===== src/rtl/icb_acc_bridge.sv =====
// ICB slave bridge to an accelerator: CSR window (start/base/status/cycle counter)
// and a byte-enabled synchronous SRAM window, with busy lockout and sticky-done IRQ.
module icb_acc_bridge #(
   parameter int unsigned SRAM_DW    = 64,
   parameter int unsigned SRAM_DEPTH = 4096,
   parameter int unsigned WIN_BIT    = 16
) (
   input  logic                          clk,
   input  logic                          rst_n,
   input  logic                          icb_cmd_valid,
   output logic                          icb_cmd_ready,
   input  logic                          icb_cmd_read,
   input  logic [31:0]                   icb_cmd_addr,
   input  logic [31:0]                   icb_cmd_wdata,
   input  logic [3:0]                    icb_cmd_wmask,
   output logic                          icb_rsp_valid,
   input  logic                          icb_rsp_ready,
   output logic [31:0]                   icb_rsp_rdata,
   output logic                          icb_rsp_err,
   output logic                          acc_start,
   input  logic                          acc_done,
   output logic [31:0]                   acc_input_base,
   output logic [31:0]                   acc_output_base,
   output logic                          sram_en,
   output logic                          sram_we,
   output logic [SRAM_DW/8-1:0]          sram_be,
   output logic [$clog2(SRAM_DEPTH)-1:0] sram_addr,
   output logic [SRAM_DW-1:0]            sram_wdata,
   input  logic [SRAM_DW-1:0]            sram_rdata,
   output logic                          irq
);

   localparam int unsigned BE_W   = SRAM_DW / 8;
   localparam int unsigned AW     = $clog2(SRAM_DEPTH);
   localparam int unsigned OFF_W  = $clog2(BE_W);
   localparam int unsigned LANES  = SRAM_DW / 32;
   localparam int unsigned LANE_W = (LANES > 1) ? $clog2(LANES) : 1;
   localparam int unsigned WORD_W = WIN_BIT - OFF_W;

   localparam int unsigned OFF_CTRL   = 32'h00;
   localparam int unsigned OFF_STATUS = 32'h04;
   localparam int unsigned OFF_INB    = 32'h08;
   localparam int unsigned OFF_OUTB   = 32'h0C;
   localparam int unsigned OFF_CYC    = 32'h10;
   localparam int unsigned OFF_PARAM  = 32'h14;

   localparam logic [31:0] PARAM_VAL = {8'(AW), 8'(BE_W), 16'h0002};

   typedef enum logic [1:0] {IDLE, SRD, RSP} state_t;

   state_t              state;
   logic                busy;
   logic                done;
   logic                irq_en;
   logic [31:0]         cycles;
   logic [LANE_W-1:0]   rd_lane;

   logic [WIN_BIT-1:0]  off_c;
   logic [WORD_W-1:0]   word_c;
   logic [LANE_W-1:0]   lane_c;
   logic                sram_win_c;
   logic                in_range_c;
   logic                sram_ok_c;
   logic                accept_c;
   logic [31:0]         csr_rdata_c;
   logic                csr_err_c;
   logic [31:0]         rd_word_c;
   logic                unused_ok;

   function automatic logic [31:0] merge_bytes(input logic [31:0] cur,
                                               input logic [31:0] wd,
                                               input logic [3:0]  m);
      logic [31:0] r;
      r = cur;
      for (int b = 0; b < 4; b++) begin
         if (m[b]) r[8*b +: 8] = wd[8*b +: 8];
      end
      return r;
   endfunction

   // Address decode of the presented command
   assign off_c      = icb_cmd_addr[WIN_BIT-1:0];
   assign word_c     = WORD_W'(off_c >> OFF_W);
   assign lane_c     = LANE_W'((icb_cmd_addr >> 2) % LANES);
   assign sram_win_c = icb_cmd_addr[WIN_BIT];
   assign in_range_c = 32'(word_c) < SRAM_DEPTH;
   assign sram_ok_c  = sram_win_c & in_range_c & ~busy;
   assign accept_c   = icb_cmd_valid & (state == IDLE);
   assign unused_ok  = ^{icb_cmd_addr[31:WIN_BIT+1], icb_cmd_addr[1:0]};

   assign icb_cmd_ready = (state == IDLE);

   // SRAM strobes are issued in the accept cycle so read data lands one cycle later
   assign sram_en    = accept_c & sram_ok_c;
   assign sram_we    = sram_en & ~icb_cmd_read;
   assign sram_be    = sram_we ? (BE_W'(icb_cmd_wmask) << (32'(lane_c) * 32'd4)) : '0;
   assign sram_addr  = AW'(word_c);
   assign sram_wdata = {LANES{icb_cmd_wdata}};

   always_comb begin
      rd_word_c = '0;
      for (int l = 0; l < LANES; l++) begin
         if (LANE_W'(l) == rd_lane) rd_word_c = sram_rdata[32*l +: 32];
      end
   end

   // CSR read mux and error decode
   always_comb begin
      csr_rdata_c = '0;
      csr_err_c   = 1'b0;
      case (32'(off_c))
         OFF_CTRL: begin
            csr_rdata_c = {30'd0, irq_en, 1'b0};
            csr_err_c   = ~icb_cmd_read & icb_cmd_wmask[0] & icb_cmd_wdata[0] & busy;
         end
         OFF_STATUS: csr_rdata_c = {30'd0, done, busy};
         OFF_INB:    csr_rdata_c = acc_input_base;
         OFF_OUTB:   csr_rdata_c = acc_output_base;
         OFF_CYC:    csr_rdata_c = cycles;
         OFF_PARAM:  csr_rdata_c = PARAM_VAL;
         default:    csr_err_c   = 1'b1;
      endcase
   end

   always_ff @(posedge clk or negedge rst_n) begin
      if (!rst_n) begin
         state           <= IDLE;
         icb_rsp_valid   <= 1'b0;
         icb_rsp_rdata   <= '0;
         icb_rsp_err     <= 1'b0;
         acc_start       <= 1'b0;
         irq             <= 1'b0;
         busy            <= 1'b0;
         done            <= 1'b0;
         irq_en          <= 1'b0;
         cycles          <= '0;
         acc_input_base  <= '0;
         acc_output_base <= '0;
         rd_lane         <= '0;
      end else begin
         acc_start <= 1'b0;
         irq       <= done & irq_en;

         // Run tracking; a START write below can only fire while not busy
         if (busy) begin
            if (cycles != '1) cycles <= cycles + 32'd1;
            if (acc_done) begin
               busy <= 1'b0;
               done <= 1'b1;
            end
         end

         case (state)
            IDLE: begin
               if (icb_cmd_valid) begin
                  if (sram_win_c) begin
                     if (sram_ok_c && icb_cmd_read) begin
                        rd_lane <= lane_c;
                        state   <= SRD;
                     end else begin
                        icb_rsp_valid <= 1'b1;
                        icb_rsp_err   <= ~sram_ok_c;
                        icb_rsp_rdata <= '0;
                        state         <= RSP;
                     end
                  end else begin
                     icb_rsp_valid <= 1'b1;
                     icb_rsp_err   <= csr_err_c;
                     icb_rsp_rdata <= (icb_cmd_read && !csr_err_c) ? csr_rdata_c : '0;
                     state         <= RSP;
                     if (!icb_cmd_read) begin
                        case (32'(off_c))
                           OFF_CTRL: begin
                              if (icb_cmd_wmask[0]) begin
                                 irq_en <= icb_cmd_wdata[1];
                                 if (icb_cmd_wdata[0] && !busy) begin
                                    acc_start <= 1'b1;
                                    busy      <= 1'b1;
                                    done      <= 1'b0;
                                    cycles    <= '0;
                                 end
                              end
                           end
                           // A done pulse in the same cycle keeps DONE set
                           OFF_STATUS: begin
                              if (icb_cmd_wmask[0] && icb_cmd_wdata[1] && !(busy && acc_done))
                                 done <= 1'b0;
                           end
                           OFF_INB:  acc_input_base  <= merge_bytes(acc_input_base, icb_cmd_wdata, icb_cmd_wmask);
                           OFF_OUTB: acc_output_base <= merge_bytes(acc_output_base, icb_cmd_wdata, icb_cmd_wmask);
                           default: ;
                        endcase
                     end
                  end
               end
            end
            SRD: begin
               icb_rsp_valid <= 1'b1;
               icb_rsp_err   <= 1'b0;
               icb_rsp_rdata <= rd_word_c;
               state         <= RSP;
            end
            RSP: begin
               if (icb_rsp_ready) begin
                  icb_rsp_valid <= 1'b0;
                  state         <= IDLE;
               end
            end
            default: state <= IDLE;
         endcase
      end
   end

endmodule


===== config.mk =====
export PLATFORM = asap7
export DESIGN_NAME = icb_acc_bridge
export DESIGN_NICKNAME = d
export VERILOG_FILES = /design/src/rtl/icb_acc_bridge.sv
export SDC_FILE = /design/constraint.sdc
export NUM_CORES = 1
export LEC_CHECK = 0
export BUFFER_PORTS_ARGS = -buffer_cell BUFx2_ASAP7_75t_R
export CAP_MARGIN = 20
export CORE_MARGIN = 2
export CORE_UTILIZATION = 45
export CORNER = TC
export CTS_CLUSTER_DIAMETER = 10
export DETAILED_ROUTE_END_ITERATION = 10
export HOLD_SLACK_MARGIN = 2.0
export PLACE_DENSITY = 0.8
export SYNTH_ARGS = -nofsm -noshare
export SYNTH_HDL_FRONTEND = slang
export SYNTH_SLANG_ARGS = --single-unit

===== constraint.sdc =====
# times in ps, capacitances in fF
create_clock -name clk -period 540 [get_ports clk]
set_input_delay 108 -clock clk [delete_from_list [all_inputs] [get_ports clk]]
set_output_delay 108 -clock clk [all_outputs]
set_load 1 [all_outputs]

==> flow_metrics.tcl, run 1 <==
set metrics [dict create \
    finalCritPeriodShare_pct 80.7 \
    clock_path_buffers 2 \
    whs_ps 42.8 \
    pre_cts_ws_ps 87.7 \
    power.density_nw_per_um2 6030 \
    grt_overflow 0 \
    row_count 63 \
    postLayoutCoreUtil_pct 55.6 \
    cts-buffers-inserted 17 \
    yosysWarnings 1 \
    post_cts_resized 0 \
    portBuffers 309 \
    max-cap-violations 0 \
    worst_slack_ps 104 \
    post-synth-top-area-fraction_pct 38.8 \
    cp-start-kind "flip-flop" \
    drt_iter0_drc 261 \
    hpwl_um 3060 \
    place_congestion 0.584 \
    root_buffer "BUFx4" \
    worstMarginPinSlew_ps 235 \
    hold_buffers 0 \
    grt_usage_pct 9.96 \
    grt_pass1_vias 9857 \
    power.total_mw 0.983 \
    finalSetupTns_ps 0 \
    pwr-share-comb_pct 34.6 \
    first_pass_iters 4 \
    core_area_um2 293 \
    path_class "flip-flop to output port" \
    critPathRequiredTime_ps 432 \
    status "complete, no violations" \
    hp-class "input port to async pin" \
    sw_frac_of_total_pct 36.5 \
    die_w_um 21.3 \
    drive_gt1_share_pct 40.4 \
    synth.distinct_cells 34 \
    slew_headroom_pct 26.5 \
    place_area_um2 157 \
    synth.largest_area_cell "DFFASRHQNx1" \
    grt_max_degree 73 \
    final_cells 1487 \
    rr_endpoint "cycles[9]" \
    cellLeakagePower_nw 131 \
    drtAntennaViolNets 0 \
    rr_startpoint "cycles[0]" \
    crit_fanout 9 \
    cts.htree.levels 4 \
    start_util_pct 46.0 \
    stdcell_area_um2 163 \
    rsz0062_at_grt "false" \
    synth-seq-cells 138 \
    cts_setup_buffers 0 \
    max_freq_ghz 2.29 \
    fin_crit_ps 436 \
    placedCellCount 1455 \
    grt_first_pass_wirelength_um 5750 \
    peakVddDrop_mv 2.52 \
    seqPwrFrac_pct 35.1 \
    clock_sinks 138 \
    area_growth_pct 20.9 \
    ff2ff_path_depth 6 \
    tritoncts "built" \
    ios 325 \
    regToRegSetupSlack_ps 127 \
    num_antenna_cells 0 \
    p_clk_share_pct 30.4 \
    vias 11200 \
    dieArea_um2 454 \
    ys_seq_area_share_pct 38.8 \
    syn_inst 1020 \
    nNetsFinal 1486 \
    power_switching_mw 0.359 \
    path_clk_slew_ps 16 \
    cp.arrival_ps 328 \
    final_max_slew_viol_count 0 \
    routed_wl_um 3900 \
    synth.avg_cell_area_um2 0.132 \
    yosys-top-cells-area "DFFASRHQNx1 (39%), BUFx2 (7.5%), OR4x1 (5.8%), OA21x2 (5.4%), AO31x2 (5.2%)" \
    die_height_um 21.3 \
    p_int_mw 0.624 \
    insertion_delay_ps 87 \
    finalHoldViolCount 0 \
    final-setup-viol-count 0 \
    fillerInstances 1484 \
    end_kind "output port" \
    drc_errors 0 \
    netlist_area_um2 135 \
    vias_per_cell 7.50 \
    routedWlPerCell_um 2.62 \
    skew_ps 6.38 \
]
==> registers in the layout (all words and copies together), names as in the netlist, 2 cells and up <==
name / flops
state: 2
icb_rsp_rdata: 32
acc_output_base: 32
acc_input_base: 32
cycles: 32
==> worst max-delay path: stages, from the launching register on <==
cell         delay (ps)
DFFASRHQNx1          77
AND2x2               32
AND4x1               42
AND2x2               41
AND3x1               29
BUFx2                21
==> kinds of logic (layout without fill, tap and decap cells) <==
logic type	Yosys count	count (layout)	synth area share, %
and+or+nand+nor	344	344	24.1
buffers and inverters	278	482	12.6
AOI/OAI and AO/OA	257	257	24.3
DFF	138	138	38.8
xor gates and xnor gates	2	2	0.238
other	1	138	0.0324
==> final cells by class <==
cell class / instances / area (µm²) / area share (%)
Multi-Input combinational cell: 603 / 65.5 / 40.2
Tap cell: 126 / 3.67 / 2.25
Clock inverter: 13 / 1.92 / 1.18
Inverter: 123 / 5.39 / 3.31
Tie cell: 138 / 6.04 / 3.70
Clock buffer: 19 / 3.78 / 2.32
Timing Repair Buffer: 327 / 24.4 / 15.0
Sequential cell: 138 / 52.3 / 32.1
==> cells in the final DEF, fill, tap and decap left out, types with 22 or more instances in the layout <==
master and n:
AOI21x1 36, AND2x2 44, TIEHIx1 138, NAND2x1 75
AO31x2 30, OR3x1 53, BUFx2 308, OR4x1 76
INVx1 122, AO21x1 43, DFFASRHQNx1 138, OA21x2 72
OR5x1 22, AOI22x1 32, OR2x2 24, OAI21x1 23
==> Yosys cell counts, drive strengths merged <==
| library cell | n |
|---|---|
| AND3 | 21 |
| AND4 | 3 |
| OR3 | 53 |
| XNOR2 | 2 |
| AO22 | 2 |
| AO211 | 1 |
| NOR2 | 14 |
| OA211 | 9 |
| AO21 | 44 |
| DFFASRHQN | 138 |
| TIEHI | 1 |
| AO221 | 1 |
| AND2 | 44 |
| AOI211 | 6 |
| OA21 | 72 |
| AO31 | 30 |
| OAI21 | 23 |
| AND5 | 2 |
| NAND2 | 75 |
| BUF | 155 |
| NOR3 | 3 |
| INV | 123 |
| OR4 | 81 |
| OR5 | 22 |
| OA31 | 1 |
| AOI22 | 32 |
| AOI21 | 36 |
| NAND3 | 2 |
| OR2 | 24 |
==> how the worst max path moves through the flow <==
| stage | start | end | cells past startpoint |
|---|---|---|---|
| finish | state[0] | sram_be[2] | 5 |
| global route | state[0] | sram_be[2] | 5 |
| CTS | state[0] | sram_be[4] | 5 |
| detailed placement | icb_cmd_addr[14] | acc_output_base[10] | 6 |
| global placement | icb_cmd_addr[14] | acc_output_base[8] | 6 |
| floorplan | icb_cmd_addr[5] | icb_rsp_rdata[19] | 7 |
==> metal layers <==
| layer | track usage (%) | routed length (µm) |
|---|---|---|
| M7 | 0 | 0 |
| M6 | 0 | 0 |
| M5 | 3.56 | 234 |
| M4 | 4.65 | 546 |
| M3 | 19.9 | 1840 |
| M2 | 20.7 | 1280 |
==> power by group through the flow <==
stage               Clock [mW]  Sequential, mW  Combinational [mW]
CTS                      0.300           0.345               0.342
finish                   0.298           0.345               0.340
global route             0.309           0.347               0.359
global placement             0           0.350               0.337
detailed placement           0           0.351               0.341
floorplan                    0           0.343               0.247
(Power assumes the default switching activity.)
==> run 2: changes to the inputs <==
==> constraint.sdc (replaced) <==
# times in ps, capacitances in fF
create_clock -name clk -period 410 [get_ports clk]
set_input_delay 82 -clock clk [delete_from_list [all_inputs] [get_ports clk]]
set_output_delay 82 -clock clk [all_outputs]
set_load 1 [all_outputs]
==> run 2 against run 1 <==
Net effect: setup slack got worse by 91 ps; final area increased by 0.70%; worst hold slack got worse by 37 ps; cell count increased by 1.1%; sequential cell count unchanged; clock skew decreased by 0.098 ps; die area unchanged; critical path type unchanged; clock power increased by 31%.
==> flow_metrics.tcl, run 2 (synthesis results as in run 1) <==
set metrics [dict create \
    status "complete, no violations" \
    place_congestion 0.584 \
    slew_headroom_pct 41.3 \
    nNetsFinal 1503 \
    die_height_um 21.3 \
    num_antenna_cells 0 \
    first_pass_iters 4 \
    tritoncts "built" \
    drc_errors 0 \
    grt_max_degree 108 \
    crit_fanout 9 \
    drt_iter0_drc 368 \
    max-cap-violations 0 \
    final_common_cell "BUFx2" \
    wl_m3_um 1850 \
    critPathRequiredTime_ps 328 \
    power.total_mw 1.30 \
    peakVddDrop_mv 3.44 \
    vias 11300 \
    routedWlPerCell_um 2.59 \
    routed_wl_um 3900 \
    drtAntennaViolNets 0 \
    vias_per_cell 7.48 \
    area_growth_pct 21.8 \
    hp-class "input port to async pin" \
    cellLeakagePower_nw 134 \
    cp-start-kind "flip-flop" \
    skew_ps 6.28 \
    drive_gt1_share_pct 41.2 \
    grt_usage_pct 9.95 \
    fin_crit_ps 397 \
    insertion_delay_ps 85 \
    hpwl_um 3090 \
    end_kind "output port" \
    cp_slowest_cell "DFFASRHQNx1" \
    dieArea_um2 454 \
    rsz0062_at_grt "false" \
    finalHoldViolCount 0 \
    root_buffer "BUFx4" \
    grt_first_pass_wirelength_um 5750 \
    row_count 63 \
    path_class "flip-flop to output port" \
    power.density_nw_per_um2 7900 \
    wl_m2_um 1290 \
    portBuffers 309 \
    cp.arrival_ps 315 \
    worst_path_largest_cell_delay_ps 73 \
    worstPathCellList "AND2x2 > AND4x2 > AND2x4 > AND3x1 > BUFx2" \
    finalCritPeriodShare_pct 96.7 \
    final_cell_mix "BUFx2 (309), DFFASRHQNx1 (138), TIEHIx1 (138)" \
    clock_sinks 138 \
    core_area_um2 293 \
    max_freq_ghz 2.52 \
    m4WireLength_um 534 \
    ios 325 \
    clock_path_buffers 2 \
    grt_overflow 0 \
    final-setup-viol-count 0 \
    worstMarginPinSlew_ps 188 \
    cts-buffers-inserted 17 \
    start_util_pct 46.0 \
    cts.htree.levels 4 \
    path_clk_slew_ps 17 \
    finalSetupTns_ps 0 \
    die_w_um 21.3 \
    final_max_slew_viol_count 0 \
    grt_pass1_vias 9896 \
]
-- run 2: cell count changes in the layout (fill, tap and decap cells not counted), sizes merged --
cell,delta
BUF,+19
CKINVDC,-2
-- run 2: path summary, 6_finish.rpt --
check | startpoint | endpoint | slack [ps] | cells after the start
min | rst_n | acc_output_base[14] | 5 | 1
max | state[1] | sram_be[6] | 13 | 5
min in group clk | icb_cmd_wdata[5] | acc_input_base[5] | 22 | 2
max reg2reg | cycles[1] | cycles[9] | 35 | 6
min reg2reg | icb_rsp_rdata[15] | icb_rsp_rdata[15] | 56 | 1
max in group asynchronous | rst_n | cycles[25] | 273 | 2
-- run 2: power breakdown --
part / leakage (nW) / internal (mW) / switching (mW) / total, mW
Combinational: 102 / 0.206 / 0.249 / 0.455
Sequential: 25.5 / 0.407 / 0.0453 / 0.453
Clock: 7.24 / 0.217 / 0.173 / 0.390
Total: 134 / 0.831 / 0.467 / 1.30
-- run 2: metal layers --
| layer | vias to the layer above | share of wire, % | GRT usage [%] |
|---|---|---|---|
| M2 | 5997 | 33 | 21.9 |
| M3 | 1036 | 48 | 19.8 |
| M1 | 4003 | - | - |
| M4 | 215 | 14 | 3.84 |
| M6 | 0 | 0 | 0 |
| M5 | 0 | 5.5 | 3.20 |
| M7 | - | 0 | 0 |
-- run 2: critical path, delay by kind of cell (launching register included) --
kind	cells	cell delay [ps]
buffers and inverters	1	21
AND/OR/NAND/NOR	4	135
flip-flops	1	73
-- run 2: layout make-up --
| type | instances | area (µm²) |
|---|---|---|
| clock buffers | 21 | 4.05 |
| clock inverters | 11 | 1.22 |
| fillers | 1508 | 129 |
| inverters | 123 | 5.39 |
| multi-input cells | 603 | 65.6 |
| flip-flops and latches | 138 | 52.3 |
| well taps | 126 | 3.67 |
| tie cells | 138 | 6.04 |
| repair buffers | 344 | 25.9 |
-- run 2: metrics by stage --
stage / std cells / instance area [µm²] / worst slack, ps / hold WS [ps] / util [%]
after floorplan: 1157 / 141 / 68.7 / 55.2 / -
after global placement: 1471 / 159 / 38.0 / 56.6 / 54.2
after detailed placement: 1471 / 159 / 36.0 / 57.2 / 54.2
after CTS: 1504 / 164 / 8.27 / 7.23 / 56.0
after global routing: 1504 / 164 / 2.00 / 3.13 / 56.0
final: 1504 / 164 / 13.3 / 5.34 / 56.0
-- run 2: repair_timing --
item / in CTS / in global routing
gates resized for setup: 1 / 1
hold endpoints to repair: 0 / 0
pin swaps: 0 / 0
setup buffers: 1 / 0
endpoints found under the setup margin: 8 / 8
hold buffers: 0 / 0
==> run 3: changes to the inputs <==
--- a/config.mk
+++ b/config.mk
@@ -6,14 +6,14 @@
 export NUM_CORES = 1
 export LEC_CHECK = 0
 export BUFFER_PORTS_ARGS = -buffer_cell BUFx2_ASAP7_75t_R
-export CAP_MARGIN = 20
-export CORE_MARGIN = 2
+export CAP_MARGIN = 5
+export CORE_MARGIN = 1.5
 export CORE_UTILIZATION = 45
 export CORNER = TC
 export CTS_CLUSTER_DIAMETER = 10
 export DETAILED_ROUTE_END_ITERATION = 10
 export HOLD_SLACK_MARGIN = 2.0
-export PLACE_DENSITY = 0.8
+export PLACE_DENSITY = 0.83
 export SYNTH_ARGS = -nofsm -noshare
 export SYNTH_HDL_FRONTEND = slang
 export SYNTH_SLANG_ARGS = --single-unit
==> constraint.sdc (replaced) <==
# times in ps, capacitances in fF
create_clock -name clk -period 355 [get_ports clk]
set_input_delay 71 -clock clk [delete_from_list [all_inputs] [get_ports clk]]
set_output_delay 71 -clock clk [all_outputs]
set_load 1 [all_outputs]
==> run 3 against run 2 <==
Net effect: the run now ends with setup timing unresolved; via count grew 2.1%; die area shrank 9.2%; critical path depth is the same; worst hold slack gained 2.3 ps; clock skew shrank 0.42 ps; sequential cell count is the same; sequential share of layout area shrank 0.71 points; highest routed layer unchanged; wire length shrank 1.6%; global-route usage grew 0.89 points; critical endpoint is now sram_be[4]; count of clock-buffer cells in the layout grew 2; cell count grew 2.5%; combinational power grew 18%; largest cell class unchanged.
==> flow_metrics.tcl, run 3 (synthesis results as in run 1) <==
set metrics [dict create \
    ios 325 \
    power.density_nw_per_um2 8970 \
    final-setup-viol-count 8 \
    vias 11500 \
    vias_per_cell 7.45 \
    critPathRequiredTime_ps 284 \
    final_common_cell "BUFx2" \
    hpwl_um 2980 \
    peakVddDrop_mv 4.23 \
    drive_gt1_share_pct 42.8 \
    grt_max_degree 83 \
    regToRegSetupSlack_ps 6 \
    finalHoldViolCount 0 \
    crit_path_frequent_cell "AND2x4" \
    fillerInstances 1461 \
    final_cell_mix "BUFx2 (302), DFFASRHQNx1 (138), TIEHIx1 (138)" \
    grt_overflow 0 \
    cts-buffers-inserted 17 \
    final_cells 1542 \
    portBuffers 309 \
    fin_crit_ps 366 \
    start_util_pct 45.9 \
    worst_path_largest_cell_delay_ps 64 \
    root_buffer "BUFx4" \
    first_pass_iters 4 \
    ff2ff_path_depth 5 \
    skew_ps 5.86 \
    placedCellCount 1499 \
    crit_fanout 5 \
    max_freq_ghz 2.73 \
    die_w_um 20.3 \
    dieArea_um2 412 \
    routed_wl_um 3830 \
    routedWlPerCell_um 2.49 \
    pre_cts_ws_ps 3.09 \
    rr_startpoint "cycles[16]" \
    max-cap-violations 0 \
    cp_num_buf_inv 1 \
    num_antenna_cells 0 \
    regArea_um2 52.3 \
    cts.htree.levels 4 \
    worst_slack_ps -11.3 \
    rsz0062_at_grt "true" \
    critical-path-top-delay-family "simple AND/OR/NAND/NOR gates" \
    clock_sinks 138 \
    drt_iter0_drc 254 \
    tritoncts "built" \
    nNetsFinal 1541 \
    row_count 63 \
    drc_errors 0 \
    worstMarginPinSlew_ps 178 \
    path_clk_slew_ps 17 \
    slew_headroom_pct 44.3 \
    violations "setup timing" \
    area_growth_pct 24.5 \
    path_class "flip-flop to output port" \
    worstPathCellList "AND2x4 > AND4x2 > AND2x4 > AND3x1 > BUFx3" \
    insertion_delay_ps 86 \
    die_height_um 20.3 \
    end_kind "output port" \
    clock_path_buffers 2 \
    grt_usage_pct 10.8 \
    grt_pass1_vias 10300 \
    place_congestion 0.565 \
    finalCritPeriodShare_pct 103 \
    drtAntennaViolNets 0 \
    status "finished, violations left" \
    grt_first_pass_wirelength_um 5680 \
    cp_slowest_cell "DFFASRHQNx1" \
    postLayoutCoreUtil_pct 57.1 \
    cellLeakagePower_nw 143 \
    cp-start-kind "flip-flop" \
    cp.arrival_ps 295 \
    core_area_um2 294 \
    rr_endpoint "cycles[21]" \
    final_max_slew_viol_count 0 \
    hp-class "input port to async pin" \
    multiInputGateArea_um2 65.8 \
]
run 3: cell type report:
cell class / instances / area share (%)
Multi-Input combinational cell: 604 / 39.2
Sequential cell: 138 / 31.2
Timing Repair Buffer: 381 / 17.7
Tie cell: 138 / 3.60
Inverter: 123 / 3.21
Clock buffer: 23 / 2.56
Tap cell: 126 / 2.19
Clock inverter: 9 / 0.434
run 3: timing repair:
item                       in CTS  in global routing
setup buffers                   5                  4
pin swaps                       4                  3
cloned                          1                  0
hold endpoints to repair       20                  0
setup endpoints to repair       9                  8
gates resized for setup        12                  1
hold buffers                    1                  0
run 3: worst reg2reg max path: stages (launching register included):
cell and delay [ps]:
DFFASRHQNx1 75, OR5x1 58, OR3x1 54, OR4x1 67, NAND2x1 40, OA211x2 36
run 3: worst max-delay path by stage:
stage / cells after the start / slack, ps / startpoint / end
4_1_cts: 5 / -9 / state[0] / sram_be[4]
5_1_grt: 5 / -18 / busy / sram_be[4]
3_5_place_dp: 8 / 3 / icb_cmd_addr[12] / acc_output_base[11]
6_report: 5 / -11 / busy / sram_be[4]
3_3_place_gp: 7 / 5 / icb_cmd_addr[10] / icb_rsp_rdata[0]
2_1_floorplan: 6 / 18 / cycles[0] / cycles[13]
run 3: per-layer routing:
metal | wire [µm] | share of wire [%] | track usage, % | up-vias
M6 | 0 | 0 | 0 | 0
M4 | 601 | 16 | 4.50 | 215
M7 | 0 | 0 | 0 | -
M5 | 191 | 5.0 | 3.00 | 0
M1 | - | - | - | 4080
M3 | 1840 | 48 | 22.0 | 1088
M2 | 1200 | 31 | 23.4 | 6101
run 3: power breakdown:
group / leakage [nW] / switching, mW / internal [mW]
sequential: 25.5 / 0.0516 / 0.471
clock: 7.15 / 0.190 / 0.257
combinational: 110 / 0.288 / 0.248
total: 143 / 0.530 / 0.976
run 3: stage by stage:
stage / setup TNS, ps / instance area, µm² / power (mW) / hold slack (ps)
floorplan: 0 / 141 / 0.899 / 49.8
global placement: 0 / 162 / 1.05 / 56.7
detailed placement: 0 / 162 / 1.06 / 57.2
CTS: -62.9 / 168 / 1.51 / 7.03
global route: -140 / 168 / 1.55 / 6.46
finish: -72.8 / 168 / 1.51 / 7.67
